==> src/rtl/axi_byte_verify_engine.sv <==
// Byte-verification engine: issues single-byte AXI4 reads for a stream of entries and checks
// the returned lane against the expected byte, tracking pass/fail counts and the first failure.
module axi_byte_verify_engine #(
    parameter int unsigned AXI_ADDR_WIDTH  = 32,
    parameter int unsigned AXI_DATA_WIDTH  = 32,
    parameter int unsigned AXI_ID_WIDTH    = 8,
    parameter int unsigned MAX_OUTSTANDING = 4,
    parameter int unsigned ARID_VALUE      = 0
) (
    input  logic                      clk,
    input  logic                      rst_n,
    input  logic                      phase_start,
    input  logic                      clear_done,
    input  logic                      ent_valid,
    output logic                      ent_ready,
    input  logic [AXI_ADDR_WIDTH-1:0] ent_addr,
    input  logic [7:0]                ent_expected,
    input  logic [31:0]               ent_test_count,
    input  logic                      ent_last,
    output logic [AXI_ADDR_WIDTH-1:0] araddr,
    output logic [AXI_ID_WIDTH-1:0]   arid,
    output logic [7:0]                arlen,
    output logic [2:0]                arsize,
    output logic [1:0]                arburst,
    output logic                      arvalid,
    input  logic                      arready,
    input  logic [AXI_DATA_WIDTH-1:0] rdata,
    input  logic [AXI_ID_WIDTH-1:0]   rid,
    input  logic [1:0]                rresp,
    input  logic                      rlast,
    input  logic                      rvalid,
    output logic                      rready,
    output logic                      phase_busy,
    output logic                      phase_done,
    output logic                      done_latched,
    output logic [31:0]               pass_count,
    output logic [31:0]               fail_count,
    output logic                      err_valid,
    output logic [AXI_ADDR_WIDTH-1:0] err_addr,
    output logic [7:0]                err_expected,
    output logic [7:0]                err_actual,
    output logic [31:0]               err_test_count
);

    localparam int unsigned DataBytes = AXI_DATA_WIDTH / 8;
    localparam int unsigned LaneW     = (DataBytes > 1) ? $clog2(DataBytes) : 1;
    localparam int unsigned PtrW      = (MAX_OUTSTANDING > 1) ? $clog2(MAX_OUTSTANDING) : 1;
    localparam int unsigned CntW      = $clog2(MAX_OUTSTANDING + 1);

    localparam logic [AXI_ID_WIDTH-1:0] ArId    = AXI_ID_WIDTH'(ARID_VALUE);
    localparam logic [PtrW-1:0]         LastPtr = PtrW'(MAX_OUTSTANDING - 1);
    localparam logic [CntW-1:0]         MaxCnt  = CntW'(MAX_OUTSTANDING);

    typedef enum logic [1:0] {StIdle, StActive, StDrain, StFinish} state_e;

    state_e state_q, state_d;

    logic [AXI_ADDR_WIDTH-1:0] fifo_addr [MAX_OUTSTANDING];
    logic [7:0]                fifo_exp  [MAX_OUTSTANDING];
    logic [31:0]               fifo_tc   [MAX_OUTSTANDING];
    logic [LaneW-1:0]          fifo_lane [MAX_OUTSTANDING];
    logic [PtrW-1:0]           wr_ptr_q, rd_ptr_q;
    logic [CntW-1:0]           cnt_q;

    logic                      arvalid_q;
    logic [AXI_ADDR_WIDTH-1:0] araddr_q;

    logic                      res_valid_q, res_pass_q;
    logic [AXI_ADDR_WIDTH-1:0] res_addr_q;
    logic [7:0]                res_exp_q, res_actual_q;
    logic [31:0]               res_tc_q;

    logic [31:0]               pass_q, fail_q;
    logic                      err_valid_q, done_q;
    logic [AXI_ADDR_WIDTH-1:0] err_addr_q;
    logic [7:0]                err_exp_q, err_actual_q;
    logic [31:0]               err_tc_q;

    logic             clear, accept, pop, pass_now;
    logic [LaneW-1:0] lane_in, head_lane;
    logic [7:0]       actual;

    assign clear  = (state_q == StIdle) && phase_start;
    assign accept = ent_valid && ent_ready;
    assign pop    = rvalid && rready;

    assign lane_in   = (DataBytes > 1) ? ent_addr[LaneW-1:0] : '0;
    assign head_lane = fifo_lane[rd_ptr_q];
    assign actual    = rdata[{head_lane, 3'b000} +: 8];
    assign pass_now  = (rresp == 2'b00) && (actual == fifo_exp[rd_ptr_q]) && (rid == ArId) && rlast;

    // FSM: state register
    always_ff @(posedge clk or negedge rst_n) begin
        if (!rst_n) begin
            state_q <= StIdle;
        end else begin
            state_q <= state_d;
        end
    end

    // FSM: next state
    always_comb begin
        state_d = state_q;
        unique case (state_q)
            StIdle:   if (phase_start) state_d = StActive;
            StActive: if (accept && ent_last) state_d = StDrain;
            // Wait for the last result to land in the counters before reporting done
            StDrain:  if (cnt_q == '0 && !arvalid_q && !res_valid_q) state_d = StFinish;
            StFinish: if (clear_done) state_d = StIdle;
            default:  state_d = StIdle;
        endcase
    end

    // FSM: outputs
    always_comb begin
        phase_busy = 1'b0;
        phase_done = 1'b0;
        ent_ready  = 1'b0;
        rready     = 1'b0;
        unique case (state_q)
            StActive: begin
                phase_busy = 1'b1;
                ent_ready  = (!arvalid_q || arready) && (cnt_q < MaxCnt);
                rready     = (cnt_q != '0);
            end
            StDrain: begin
                phase_busy = 1'b1;
                rready     = (cnt_q != '0);
            end
            StFinish: phase_done = 1'b1;
            default: ;
        endcase
    end

    always_ff @(posedge clk) begin
        if (accept) begin
            fifo_addr[wr_ptr_q] <= ent_addr;
            fifo_exp[wr_ptr_q]  <= ent_expected;
            fifo_tc[wr_ptr_q]   <= ent_test_count;
            fifo_lane[wr_ptr_q] <= lane_in;
        end
    end

    always_ff @(posedge clk or negedge rst_n) begin
        if (!rst_n) begin
            wr_ptr_q <= '0;
            rd_ptr_q <= '0;
            cnt_q    <= '0;
        end else if (clear) begin
            wr_ptr_q <= '0;
            rd_ptr_q <= '0;
            cnt_q    <= '0;
        end else begin
            if (accept) wr_ptr_q <= (wr_ptr_q == LastPtr) ? '0 : wr_ptr_q + 1'b1;
            if (pop)    rd_ptr_q <= (rd_ptr_q == LastPtr) ? '0 : rd_ptr_q + 1'b1;
            if (accept && !pop) begin
                cnt_q <= cnt_q + 1'b1;
            end else if (pop && !accept) begin
                cnt_q <= cnt_q - 1'b1;
            end
        end
    end

    // Accept is only possible when the AR slot is free or draining this cycle
    always_ff @(posedge clk or negedge rst_n) begin
        if (!rst_n) begin
            arvalid_q <= 1'b0;
            araddr_q  <= '0;
        end else if (accept) begin
            arvalid_q <= 1'b1;
            araddr_q  <= ent_addr;
        end else if (arready) begin
            arvalid_q <= 1'b0;
        end
    end

    always_ff @(posedge clk or negedge rst_n) begin
        if (!rst_n) begin
            res_valid_q  <= 1'b0;
            res_pass_q   <= 1'b0;
            res_addr_q   <= '0;
            res_exp_q    <= '0;
            res_actual_q <= '0;
            res_tc_q     <= '0;
        end else begin
            res_valid_q <= pop;
            if (pop) begin
                res_pass_q   <= pass_now;
                res_addr_q   <= fifo_addr[rd_ptr_q];
                res_exp_q    <= fifo_exp[rd_ptr_q];
                res_actual_q <= actual;
                res_tc_q     <= fifo_tc[rd_ptr_q];
            end
        end
    end

    always_ff @(posedge clk or negedge rst_n) begin
        if (!rst_n) begin
            pass_q       <= '0;
            fail_q       <= '0;
            err_valid_q  <= 1'b0;
            err_addr_q   <= '0;
            err_exp_q    <= '0;
            err_actual_q <= '0;
            err_tc_q     <= '0;
        end else if (clear) begin
            pass_q       <= '0;
            fail_q       <= '0;
            err_valid_q  <= 1'b0;
            err_addr_q   <= '0;
            err_exp_q    <= '0;
            err_actual_q <= '0;
            err_tc_q     <= '0;
        end else if (res_valid_q) begin
            if (res_pass_q) begin
                if (pass_q != '1) pass_q <= pass_q + 32'd1;
            end else begin
                if (fail_q != '1) fail_q <= fail_q + 32'd1;
                if (!err_valid_q) begin
                    err_valid_q  <= 1'b1;
                    err_addr_q   <= res_addr_q;
                    err_exp_q    <= res_exp_q;
                    err_actual_q <= res_actual_q;
                    err_tc_q     <= res_tc_q;
                end
            end
        end
    end

    always_ff @(posedge clk or negedge rst_n) begin
        if (!rst_n) begin
            done_q <= 1'b0;
        end else if (clear_done) begin
            done_q <= 1'b0;
        end else if (state_d == StFinish && state_q != StFinish) begin
            done_q <= 1'b1;
        end
    end

    assign araddr         = araddr_q;
    assign arvalid        = arvalid_q;
    assign arid           = ArId;
    assign arlen          = 8'd0;
    assign arsize         = 3'd0;
    assign arburst        = 2'b01;
    assign done_latched   = done_q;
    assign pass_count     = pass_q;
    assign fail_count     = fail_q;
    assign err_valid      = err_valid_q;
    assign err_addr       = err_addr_q;
    assign err_expected   = err_exp_q;
    assign err_actual     = err_actual_q;
    assign err_test_count = err_tc_q;

endmodule
==> config.mk <==
export PLATFORM = asap7
export DESIGN_NAME = axi_byte_verify_engine
export DESIGN_NICKNAME = d
export VERILOG_FILES = /design/src/rtl/axi_byte_verify_engine.sv
export SDC_FILE = /design/constraint.sdc
export NUM_CORES = 1
export LEC_CHECK = 0
export ABC_AREA = 1
export ABC_CLOCK_PERIOD_IN_PS = 323
export BUFFER_PORTS_ARGS = -buffer_cell BUFx4_ASAP7_75t_R
export CAP_MARGIN = 20
export CORE_MARGIN = 1
export CORE_UTILIZATION = 53
export CORNER = TC
export CTS_CLUSTER_DIAMETER = 40
export CTS_CLUSTER_SIZE = 30
export DETAILED_ROUTE_END_ITERATION = 10
export GPL_TIMING_DRIVEN = 0
export PLACE_DENSITY = 0.78
export SLEW_MARGIN = 5
export SYNTH_ARGS = -nofsm -noshare
export SYNTH_HDL_FRONTEND = slang
export SYNTH_SLANG_ARGS = --single-unit
==> constraint.sdc <==
# times in ps, capacitances in fF
create_clock -name clk -period 323 [get_ports clk]
set_input_delay 64.6 -clock clk [delete_from_list [all_inputs] [get_ports clk]]
set_output_delay 64.6 -clock clk [all_outputs]
set_load 1 [all_outputs]
-- After elaboration in Yosys (flattened, before gate mapping)
Memories as Yosys holds them, arrays and structs flattened. A register that Yosys moved wholly into a read port is not among the register bits.
Cells that the tools add are included.
- register bits: 206
- RAM bits: 296
- memories kept: 4
- output and inout bits: 204
- memory list (memory ; words ; width ; rd ports ; clocked after Yosys merged registers in ; write ports ; RTL line ; RTL):
    fifo_addr ; 4 ; 32 ; 1 ; 1 ; 1 ; 58 ; logic [AXI_ADDR_WIDTH-1:0] fifo_addr [MAX_OUTSTANDING];
    fifo_tc ; 4 ; 32 ; 1 ; 1 ; 1 ; 60 ; logic [31:0] fifo_tc [MAX_OUTSTANDING];
    fifo_exp ; 4 ; 8 ; 1 ; 0 ; 1 ; 59 ; logic [7:0] fifo_exp [MAX_OUTSTANDING];
    fifo_lane ; 4 ; 2 ; 1 ; 0 ; 1 ; 61 ; logic [LaneW-1:0] fifo_lane [MAX_OUTSTANDING];
- reductions and logical operators: 39
- add/sub/neg operators: 6
- shift operators: 1
- equal/unequal tests: 12
- $lt $le $gt $ge: 1
- multiplexer cells: 51
- operator list (cell ; count):
    two-way mux 32 bit ; 16
    adder 32 x 1 -> 32 bit (second input constant) ; 2
    two-way mux 8 bit ; 8
    inequality test 32 bit (second input constant) ; 2
    indexed part select 32 x 6 -> 8 bit ; 1
    two-way mux 2 bit ; 10
    nonzero test 2 bit ; 8
    logical AND 1 bit ; 13
    two-way mux 1 bit ; 13
    == test 2 bit (second input constant) ; 5
    two-way mux 3 bit ; 3
    AND reduction 3 bit ; 3
    == test 8 bit ; 1
    zero test 8 bit ; 1
    one-hot mux 2 bit (4 select lines) ; 1
    zero test 1 bit ; 6
    nonzero test 3 bit ; 2
    adder 2 x 1 -> 2 bit (second input constant) ; 2
    zero test 2 bit ; 2
    inequality test 2 x 1 -> 1 bit (second input constant) ; 2
    adder 3 x 1 -> 3 bit (second input constant) ; 1
    zero test 3 bit ; 1
    less-than comparator 3 bit (second input constant) ; 1
    subtractor 3 x 1 -> 3 bit (second input constant) ; 1
    5 further kinds ; 5

-- Logic depth before layout (Yosys ltp)
Gate-level depths: netlist (run 1).
- depth after elaboration: 12
- gate-level depth with buffers: 13
- depth with buffers taken out: 11

-- Worst setup path before layout (run 1)
No wires, ideal clock.
- path type: register to register
- start: register pass_q[1], in the netlist pass_count[1]
- end: register pass_q[26], in the netlist pass_count[26]
- path buffers: 2
- required time: 295.7 ps
- arrival: 303.7 ps
- slack: -8.0 ps
- period minus slack after synthesis: 331.0 ps
- cell stages (with the launch flop): 12
- cells stage by stage: DFFASRHQNx1 -> NOR2x2 -> NAND2x2 -> NOR2x2 -> NAND2x1 -> OR3x1 -> BUFx4f -> OAI21x1 -> BUFx6f -> NOR2x2 -> AND2x2 -> NOR3x1
- cells in the longest elaborated chain, start to end: 5
- elaborated cells on any way between the ends: 8
- classes of those cells: add/sub (1); eq/ne (1); mux (4); reduce/logical (2)
- RTL lines (what ; RTL line ; RTL):
    start: declaration ; 73 ; logic [31:0] pass_q, fail_q;
    start signal: assignment ; 216 ; if (pass_q != '1) pass_q <= pass_q + 32'd1;
    adder 32 x 1 -> 32 bit ; 216 ;
    two-way mux 32 bit ; 216 ;
    two-way mux 32 bit ; 215 ; if (res_pass_q) begin
    two-way mux 32 bit ; 214 ; end else if (res_valid_q) begin
    two-way mux 32 bit ; 206 ; end else if (clear) begin
Parallel ways exist; a longest one is shown, timed or not. The select of a mux whose other input is x is not followed.
A chain may end at the register's enable or synchronous reset.

-- Worst setup path after layout (run 1)
- start: register state_q[1]
- end: output port ent_ready
- cells in the longest elaborated chain, start to end: 2
- RTL lines (what ; RTL line ; RTL):
    start: declaration ; 56 ; state_e state_q, state_d;
    start signal: assignment ; 95 ; state_q <= StIdle;
    start signal: assignment ; 97 ; state_q <= state_d;
    == test 2 x 1 -> 1 bit ; 120 ; unique case (state_q)
    two-way mux 1 bit ; 120 ;
    end: declaration ; 15 ; output logic ent_ready,
No other way between the ends.

==> impl_metrics.toml, run 1 <==
[logic_synthesis]
ys_seq_elements = 558
async_reset_ff_frac = 0.484
yosys.area.top_type = "DFFASRHQNx1"
netlist_area_sq_um = 386
synth_top_cell_area_share = 0.265
syn_inst = 2800
ys_types = 41
yosysSeqAreaShare = 0.483
synth_comb_area_leader = "compound AO/OA/AOI/OAI gates"
netlist_top_cells_area = "DFFASRHQNx1 27%, DFFHQNx1 22%, AO21x1 8.7%, NAND2x1 6.3%, OA21x2 6.2%"
syn_avg_cell_area_sq_um = 0.138
yosys_warnings = 1
yosys.area_share.adder = 0.000340
synthXorXnorAreaFrac = 0.00585
synth-simple-area-share = 0.182
synthFlopType = "DFFHQNx1"
synth_compound_area_frac = 0.250

[cts]
clock_path_buffers = 3
ctsHtreeMaxLevel = 1
cts.clk_slew.worst_paths_ps = 25
root_buffer = "BUFx8"
cts_buffers = 22
cts.sinks = 558
tritoncts = "built"
clkLatencyLatePin_ps = 99

[worst_hold_path]
hold_class = "input pin to async pin"

[pwr]
cellLeakagePower_nw = 422
p_comb_frac = 0.495
power_switching_w = 0.00369
netSwitchingFraction = 0.368
power.density_nw_per_um2 = 21000
worst_ir_drop_vdd_mv = 8.48
clockPowerShare = 0.116
power_frac_seq = 0.389
internal-power_w = 0.00634

[placed_design]
gp_congestion = 0.615
portBuffers = 305
dp.cells = 3645
place_ws_ps = -53.8
placed_cell_area_sq_um = 439
hpwl_microns = 7240

[grt]
grt_max_degree = 80
grt_overflow = 0
track_usage = 0.134
grt_pass1_wl_microns = 14400
grt_pass1_vias = 26278

[layout]
drive_above_1_share = 0.310
final_cells = 3900
top_regs = "fifo_addr x128, fifo_tc x128"
post-route-util = 0.662
nets = 3759
syn2layout_area_growth_pct = 23.5
final_area_sq_um = 477
fill_cells = 3544
antenna_cells = 0

[die]
rows = 99
core_sq_um = 720
ios = 327
start_util = 0.536
die_w_microns = 29.0
die_height_microns = 29.0
die_area_sq_um = 840

[sta]
fin_crit_ps = 350
tightest_slew_ps = 256
max_freq_ghz = 2.86
slew_violations = 0
hold_viol_final = 0
rsz0062_at_grt = "yes"
fin_hold_ws_ps = 3.09
setup_violations = 268
fin_ws_ps = -27.2
fin_skew_ps = 12.7
post-route-period-util = 1.08
relSlewSlack = 0.200

[run]
max-cap-violations = 0

[routing]
viasPerCell = 7.42
drtIter0Drc = 569
vias = 28932
drt_first_pass_iters = 6
drc = 0
wl_microns = 9790
wl_m2_microns = 3260
routedWlPerCell_microns = 2.51
dr_wl_m4_microns = 1290
ant_nets = 0
routed-wl-m3_microns = 4950

[status]
violations = "setup timing"
outcome = "finished with violations"

[critical_path]
ff2ff_path_depth = 10
crit_arrival_ps = 286
start_kind = "flip-flop"
end_kind = "output pin"
cp.required_ps = 258
crit_type = "flip-flop to output pin"
path_max_fanout = 3
## routing by layer
| layer | share of wire | GRT usage |
|---|---|---|
| M7 | 0 | 0.000200 |
| M6 | 0 | 0 |
| M5 | 0.029 | 0.0227 |
| M4 | 0.13 | 0.0288 |
| M3 | 0.51 | 0.288 |
| M2 | 0.33 | 0.315 |
## stage by stage
step                      total power (W)  TNS (ps)
after floorplan                   0.00745         0
after global placement            0.00835    -14387
after detailed placement          0.00844    -13917
after CTS                         0.00976      -598
after global routing               0.0103     -5463
final                              0.0100     -2863
## placed cells by master, fill, tap and decap left out, types with 2 or more instances in the layout
master and n:
AO32x1 33, OR3x1 104, AND3x2 2, NAND2x1 266, INVx1 265, BUFx4 301
BUFx16f 20, NOR2x2 18, BUFx8 4, INVx2 33, AND4x2 2, BUFx2 183
NAND2x2 20, BUFx6f 67, TIELOx1 20, INVx3 4, OAI21x1 160, INVx4 3
BUFx3 137, DFFASRHQNx1 270, OAI22x1 3, AND2x2 20, TIEHIx1 271, AOI21x1 125
AND3x4 4, AND4x1 4, BUFx24 3, DFFHQNx1 288, NAND3x1 16, OR4x1 11
AO21x1 386, XOR2x2 12, BUFx4f 24, NOR2x1 143, AOI211x1 6, BUFx12f 30
NOR3x1 12, AND3x1 136, OA21x2 234
## cells by family (layout without fill, tap and decap cells)
kind of cell             count (synthesis)  count (layout)
adder cells (fa/ha/maj)                  1               1
other                                    2             291
XOR/XNOR                                14              14
buffers and inverters                  514            1077
flip-flops                             558             558
AND/OR/NAND/NOR                        762             762
AO/OA/AOI/OAI                          949             949
## cell type report
| type | instances | area (sq um) | area share |
|---|---|---|---|
| Timing Repair Buffer | 524 | 52.8 | 0.111 |
| Tap cell | 248 | 7.23 | 0.0152 |
| Timing Repair inverter | 2 | 0.146 | 0.000306 |
| Buffer | 206 | 24.0 | 0.0503 |
| Clock inverter | 1 | 0.350 | 0.000734 |
| Multi-Input combinational cell | 1726 | 171 | 0.358 |
| Clock buffer | 39 | 8.11 | 0.0170 |
| Sequential cell | 558 | 186 | 0.391 |
| Inverter | 305 | 14.2 | 0.0297 |
| Tie cell | 291 | 12.7 | 0.0267 |
## cells in the mapped netlist, types with 4 or more instances
master       count
DFFASRHQNx1    270
OR4x1           11
AOI21x1        125
OR3x1          104
NOR2x2          10
NAND2x2          9
NAND2x1        277
BUFx4f           4
NAND3x1         17
AO21x1         386
NOR2x1         151
INVx2           27
OA21x2         234
NOR3x1          12
XOR2x2          12
AND4x1           5
BUFx2          155
AOI211x1         6
DFFHQNx1       288
BUFx6f           6
AND3x1         141
INVx1          273
OAI21x1        160
AND2x2          21
AO32x1          33
BUFx3           43
## power by group through the flow
stage	registers (W)	clock network, W	logic (W)
after floorplan	0.00389	0	0.00355
after global placement	0.00396	0	0.00439
after detailed placement	0.00398	0	0.00446
after CTS	0.00390	0.00116	0.00470
after global routing	0.00395	0.00121	0.00517
final	0.00390	0.00116	0.00497
## worst max-delay path: stages (launching register included)
cell and delay [ps]:
DFFASRHQNx1 70, INVx2 15, NOR2x1 15, OA211x2 46
BUFx6f 23, BUFx6f 17
## timing repair
action,4_1_cts,5_1_grt
cloned,2,13
pin swaps,25,42
gates resized for setup,143,167
setup endpoints to repair,493,529
hold buffers,60,8
setup buffers,70,66
endpoints found under the hold margin,226,18
## final timing paths
check | startpoint | end | slack (ps)
max in group asynchronous | rst_n | araddr[20]$_DFFE_PN0P_ | 171
max reg2reg | state_q[1]$_DFF_PN0_ | fifo_tc[1][12]$_DFFE_PP_ | -23
min in group clk | ent_addr[1] | fifo_addr[2][1]$_DFFE_PP_ | 4
min | rst_n | fail_count[23]$_DFFE_PN0P_ | 3
min reg2reg | err_expected[0]$_DFFE_PN0P_ | err_expected[0]$_DFFE_PN0P_ | 55
max | state_q[1]$_DFF_PN0_ | ent_ready | -27
(Power assumes the default switching activity.)
==> run 2: changes to the inputs <==
--- a/config.mk
+++ b/config.mk
@@ -5,7 +5,6 @@
 export SDC_FILE = /design/constraint.sdc
 export NUM_CORES = 1
 export LEC_CHECK = 0
-export ABC_AREA = 1
 export ABC_CLOCK_PERIOD_IN_PS = 323
 export BUFFER_PORTS_ARGS = -buffer_cell BUFx4_ASAP7_75t_R
 export CAP_MARGIN = 20
@@ -17,6 +16,7 @@
 export DETAILED_ROUTE_END_ITERATION = 10
 export GPL_TIMING_DRIVEN = 0
 export PLACE_DENSITY = 0.78
+export RECOVER_POWER = 50
 export SLEW_MARGIN = 5
 export SYNTH_ARGS = -nofsm -noshare
 export SYNTH_HDL_FRONTEND = slang
==> impl_metrics.toml, run 2 <==
[layout]
top_regs = "fifo_addr x128, fifo_tc x128"
post-route-util = 0.702
mostFrequentLayoutCells = "468 x AO21x1, 303 x BUFx4, 288 x DFFHQNx1, 271 x TIEHIx1, 270 x DFFASRHQNx1"
nets = 3559
fill_cells = 2983
drive_above_1_share = 0.373
syn2layout_area_growth_pct = 31.3
final_common_cell = "AO21x1"
antenna_cells = 0
multi_input_area_sq_um = 155
final-seq-area_sq_um = 186

[logic_synthesis]
async_reset_ff_frac = 0.484
yosysSeqAreaShare = 0.515
netlist_area_sq_um = 362
synthFlopType = "DFFHQNx1"
synth_top_cell_area_share = 0.283
ys_seq_elements = 558
syn_avg_cell_area_sq_um = 0.143
yosys.area.top_type = "DFFASRHQNx1"
yosys_warnings = 1
syn_inst = 2528
ys_types = 33
netlist_top_cells_area = "DFFASRHQNx1 28%, DFFHQNx1 23%, AO21x1 12%, NOR2x1 7.3%, AND2x2 4.0%"
synth_common_cells = "477 x AO21x1, 303 x NOR2x1, 288 x DFFHQNx1, 270 x DFFASRHQNx1, 206 x INVx1"
yosysMostFrequentCell = "AO21x1"

[cts]
cts.sinks = 558
cts.clk_slew.worst_paths_ps = 21
root_buffer = "BUFx8"
cts_buffers = 22
ctsHtreeMaxLevel = 1
clock_path_buffers = 3
tritoncts = "built"
clkLatencyLatePin_ps = 100

[critical_path]
crit_arrival_ps = 488
crit_type = "flip-flop to flip-flop"
r2r_start = "pass_count[8]$_DFFE_PN0P_"
r2r_setup_slack_ps = -86
start_kind = "flip-flop"
path_max_fanout = 4
end_kind = "flip-flop"
cp.required_ps = 402
ff2ff_path_depth = 8
r2r_end = "pass_count[29]$_DFFE_PN0P_"

[sta]
fin_ws_ps = -85.6
post-route-period-util = 1.26
rsz0062_at_grt = "yes"
slew_violations = 179
max_freq_ghz = 2.45
hold_viol_final = 0
tightest_slew_ps = 477
relSlewSlack = -0.490
fin_skew_ps = 13.4
setup_violations = 460
fin_hold_ws_ps = 4.30
fin_crit_ps = 409

[die]
die_w_microns = 28.1
die_area_sq_um = 791
start_util = 0.535
core_sq_um = 676
rows = 96
ios = 327
die_height_microns = 28.1

[worst_hold_path]
min_from = "ent_addr[21]"
hold_class = "input pin to flip-flop"
hold_depth = 2
min_to = "fifo_addr[1][21]$_DFFE_PP_"

[pwr]
p_total_w = 0.0112
power.density_nw_per_um2 = 23600
worst_ir_drop_vdd_mv = 10.1
cellLeakagePower_nw = 451

[grt]
grt_pass1_vias = 24103
grt_overflow = 0
grt_pass1_wl_microns = 13200
grt_max_degree = 94
track_usage = 0.128

[status]
violations = "slew limit, setup timing"
outcome = "finished with violations"

[routing]
vias = 27630
drc = 0
drtIter0Drc = 656
drt_first_pass_iters = 4
viasPerCell = 7.48
wl_microns = 9690
routedWlPerCell_microns = 2.62
ant_nets = 0

[placed_design]
gp_congestion = 0.589
portBuffers = 304
hpwl_microns = 6280

[run]
max-cap-violations = 0
[run 2: cell count changes in the layout (fill, tap and decap cells not counted), moves of 83 or more]
cell | before | now
OR2x2 | 0 | 87
NAND2x1 | 266 | 42
OAI21x1 | 160 | 15
AND2x2 | 20 | 161
OA21x2 | 234 | 30
NOR2x1 | 143 | 266
BUFx12f | 30 | 113
[run 2: cell families (layout without fill, tap and decap cells)]
| group | count (synthesis) | in the layout | synth area share |
|---|---|---|---|
| AOI/OAI and AO/OA | 780 | 780 | 0.221 |
| buffers and inverters | 402 | 1037 | 0.0648 |
| DFF | 558 | 558 | 0.515 |
| and+or+nand+nor | 756 | 756 | 0.185 |
| xor gates and xnor gates | 30 | 30 | 0.0133 |
| other | 2 | 291 | 0.000242 |
[run 2: where the power goes]
part	switching, W	total, W	internal, W
sequential	0.000721	0.00424	0.00352
clock	0.000657	0.00117	0.000511
combinational	0.00253	0.00582	0.00329
total	0.00390	0.0112	0.00732
[run 2: final cells by class]
class                   instances  area share
repair buffers                596       0.140
clock buffers                  39      0.0171
clock inverters                 1    0.000737
inverters                     206      0.0193
tie cells                     291      0.0268
flip-flops and latches        558       0.392
repair inverters                2    0.000369
multi-input cells            1566       0.327
well taps                     241      0.0148
plain buffers                 193      0.0616
[run 2: timing repair]
item                                    CTS  global route
gates resized for setup                 129           451
hold buffers                             71             3
endpoints found under the hold margin   268            12
pin swaps                                49           173
gates cloned                              2            58
endpoints found under the setup margin  436           403
setup buffers                            99            60
[run 2: how the worst max path moves through the flow]
stage | from | endpoint | slack (ps) | depth (start not counted)
final | pass_count[8]$_DFFE_PN0P_ | pass_count[29]$_DFFE_PN0P_ | -86 | 8
after global routing | pass_count[8]$_DFFE_PN0P_ | pass_count[29]$_DFFE_PN0P_ | -95 | 8
after CTS | pass_count[8]$_DFFE_PN0P_ | pass_count[29]$_DFFE_PN0P_ | -100 | 8
after detailed placement | pass_count[7]$_DFFE_PN0P_ | pass_count[29]$_DFFE_PN0P_ | -130 | 8
after global placement | pass_count[7]$_DFFE_PN0P_ | pass_count[29]$_DFFE_PN0P_ | -128 | 8
after floorplan | pass_count[7]$_DFFE_PN0P_ | pass_count[29]$_DFFE_PN0P_ | -108 | 8
[run 2: layer usage]
layer / global-route usage / share of wire / wire length (microns)
M7: 0 / 0 / 0
M6: 0 / 0.00041 / 4
M5: 0.0206 / 0.033 / 318
M4: 0.0287 / 0.14 / 1310
M3: 0.271 / 0.50 / 4850
M2: 0.305 / 0.33 / 3200
[run 2: stage by stage]
stage | area [sq um] | setup slack (ps) | TNS (ps) | cells
CTS | 442 | -99.5 | -1147 | 3575
finish | 475 | -85.6 | -7693 | 3693
global route | 475 | -95.2 | -9310 | 3693
global placement | 414 | -128 | -19110 | 3362
detailed placement | 415 | -130 | -17712 | 3365
floorplan | 376 | -108 | -1067 | 2817
[run 2: critical path: stages, from the launching register on]
cell         delay (ps)
DFFASRHQNx1          66
OR3x1                40
OR5x1                54
OR5x1                48
OR5x1                47
OR3x1                35
OR3x1                42
OR3x1                39
AOI211x1             16
==> run 3: changes to the inputs <==
--- a/config.mk
+++ b/config.mk
@@ -15,7 +15,7 @@
 export CTS_CLUSTER_SIZE = 30
 export DETAILED_ROUTE_END_ITERATION = 10
 export GPL_TIMING_DRIVEN = 0
-export PLACE_DENSITY = 0.78
+export PLACE_DENSITY = 0.88
 export RECOVER_POWER = 50
 export SLEW_MARGIN = 5
 export SYNTH_ARGS = -nofsm -noshare
==> impl_metrics.toml, run 3 (synthesis results as in run 2) <==
[status]
outcome = "finished with violations"
violations = "slew limit, setup timing"

[routing]
routedWlPerCell_microns = 2.50
viasPerCell = 7.45
drt_first_pass_iters = 4
drc = 0
ant_nets = 0
wl_m2_microns = 3070
drtIter0Drc = 825
dr_wl_m4_microns = 1230
wl_microns = 9120
routed-wl-m3_microns = 4560
vias = 27194
routed.top_layer = "M5"

[pwr]
p_total_w = 0.0110
cellLeakagePower_nw = 404
worst_ir_drop_vdd_mv = 9.27
power.density_nw_per_um2 = 23900

[cts]
clkLatencyLatePin_ps = 100
ctsHtreeMaxLevel = 1
tritoncts = "built"
clock_path_buffers = 3
cts.sinks = 558
cts.clk_slew.worst_paths_ps = 28
cts_buffers = 22
root_buffer = "BUFx8"

[placed_design]
gp_congestion = 0.585
place_ws_ps = -129
portBuffers = 304
hpwl_microns = 6160

[layout]
top_regs = "fifo_addr x128, fifo_tc x128"
syn2layout_area_growth_pct = 27.3
mostFrequentLayoutCells = "469 x AO21x1, 301 x BUFx4, 296 x NOR2x1, 288 x DFFHQNx1, 271 x TIEHIx1"
final_common_cell = "AO21x1"
nets = 3517
drive_above_1_share = 0.355
antenna_cells = 0

[sta]
fin_skew_ps = 12.0
max_freq_ghz = 2.43
fin_crit_ps = 412
tightest_slew_ps = 385
post-route-period-util = 1.28
finalSetupTns_ps = -3100
rsz0062_at_grt = "yes"
hold_viol_final = 0
fin_ws_ps = -89.0
relSlewSlack = -0.203
slew_violations = 148
setup_violations = 162

[critical_path]
crit_arrival_ps = 492
r2r_setup_slack_ps = -89
ff2ff_path_depth = 9
r2r_end = "pass_count[26]$_DFFE_PN0P_"
startpoint = "pass_count[3]$_DFFE_PN0P_"
path_max_fanout = 7
cp.required_ps = 403
start_kind = "flip-flop"
cp-endpoint = "pass_count[26]$_DFFE_PN0P_"
end_kind = "flip-flop"
r2r_start = "pass_count[3]$_DFFE_PN0P_"
crit_type = "flip-flop to flip-flop"

[die]
die_area_sq_um = 791
start_util = 0.535
core_sq_um = 676
rows = 96
ios = 327
die_w_microns = 28.1
die_height_microns = 28.1

[grt]
grt_pass1_wl_microns = 13400
grt_pass1_vias = 24404
grt_overflow = 0
grt_max_degree = 84
track_usage = 0.131

[run]
max-cap-violations = 0

[worst_hold_path]
hold_class = "input pin to flip-flop"
==> run 3: metrics by stage <==
step	hold WS, ps	area [sq um]	std cells	util
6_report	7.89	460	3651	0.681
5_1_grt	6.76	460	3651	0.681
4_1_cts	0.767	453	3610	0.670
3_5_place_dp	57.2	415	3365	0.614
3_3_place_gp	56.9	414	3362	0.612
2_1_floorplan	43.4	376	2817	-
==> run 3: per-layer routing <==
layer	track usage	vias to the layer above
M4	0.0296	243
M6	0	0
M1	-	9794
M3	0.275	2202
M2	0.315	14955
M7	0	-
M5	0.0216	0
==> run 3: report_power, final <==
group	leakage [nW]	internal (W)	total, W	switching, W
Combinational	281	0.00319	0.00564	0.00245
Clock	12.1	0.000494	0.00115	0.000658
Sequential	110	0.00352	0.00423	0.000713
Total	404	0.00721	0.0110	0.00382
==> run 3: cell type report <==
| class | count | area [sq um] |
|---|---|---|
| well taps | 241 | 7.03 |
| clock buffers | 38 | 7.79 |
| repair inverters | 1 | 0.0729 |
| clock inverters | 2 | 0.729 |
| flip-flops and latches | 558 | 186 |
| fillers | 3112 | 216 |
| plain buffers | 191 | 23.5 |
| multi-input cells | 1566 | 156 |
| tie cells | 291 | 12.7 |
| repair buffers | 557 | 56.6 |
| inverters | 206 | 9.14 |
==> run 3: critical path: stages, from the launching register on <==
cell	delay, ps
DFFASRHQNx1	67
OR5x1	49
BUFx2	31
OR5x1	55
BUFx3	23
OR4x1	36
OR4x1	42
OR4x1	46
NAND2x1	16
AND3x1	25
==> run 3: how the worst min path moves through the flow <==
stage                                   from                       endpoint  slack (ps)  cells after the start
2_1_floorplan                          rst_n          araddr[0]$_DFFE_PN0P_          43                      0
3_3_place_gp   err_test_count[0]$_DFFE_PN0P_  err_test_count[0]$_DFFE_PN0P_          57                      1
3_5_place_dp   err_test_count[6]$_DFFE_PN0P_  err_test_count[6]$_DFFE_PN0P_          57                      1
4_1_cts                          ent_addr[1]      fifo_addr[3][1]$_DFFE_PP_         0.8                      2
5_1_grt                   ent_test_count[24]       fifo_tc[1][24]$_DFFE_PP_           7                      3
6_report                   ent_test_count[6]        fifo_tc[1][6]$_DFFE_PP_           8                      3
==> run 3: what timing repair did <==
action / 4_1_cts / 5_1_grt
cloned: 15 / 13
hold buffers: 76 / 1
setup buffers: 117 / 35
endpoints found under the hold margin: 327 / 2
gates resized for setup: 282 / 126
pin swaps: 71 / 74
endpoints found under the setup margin: 428 / 386
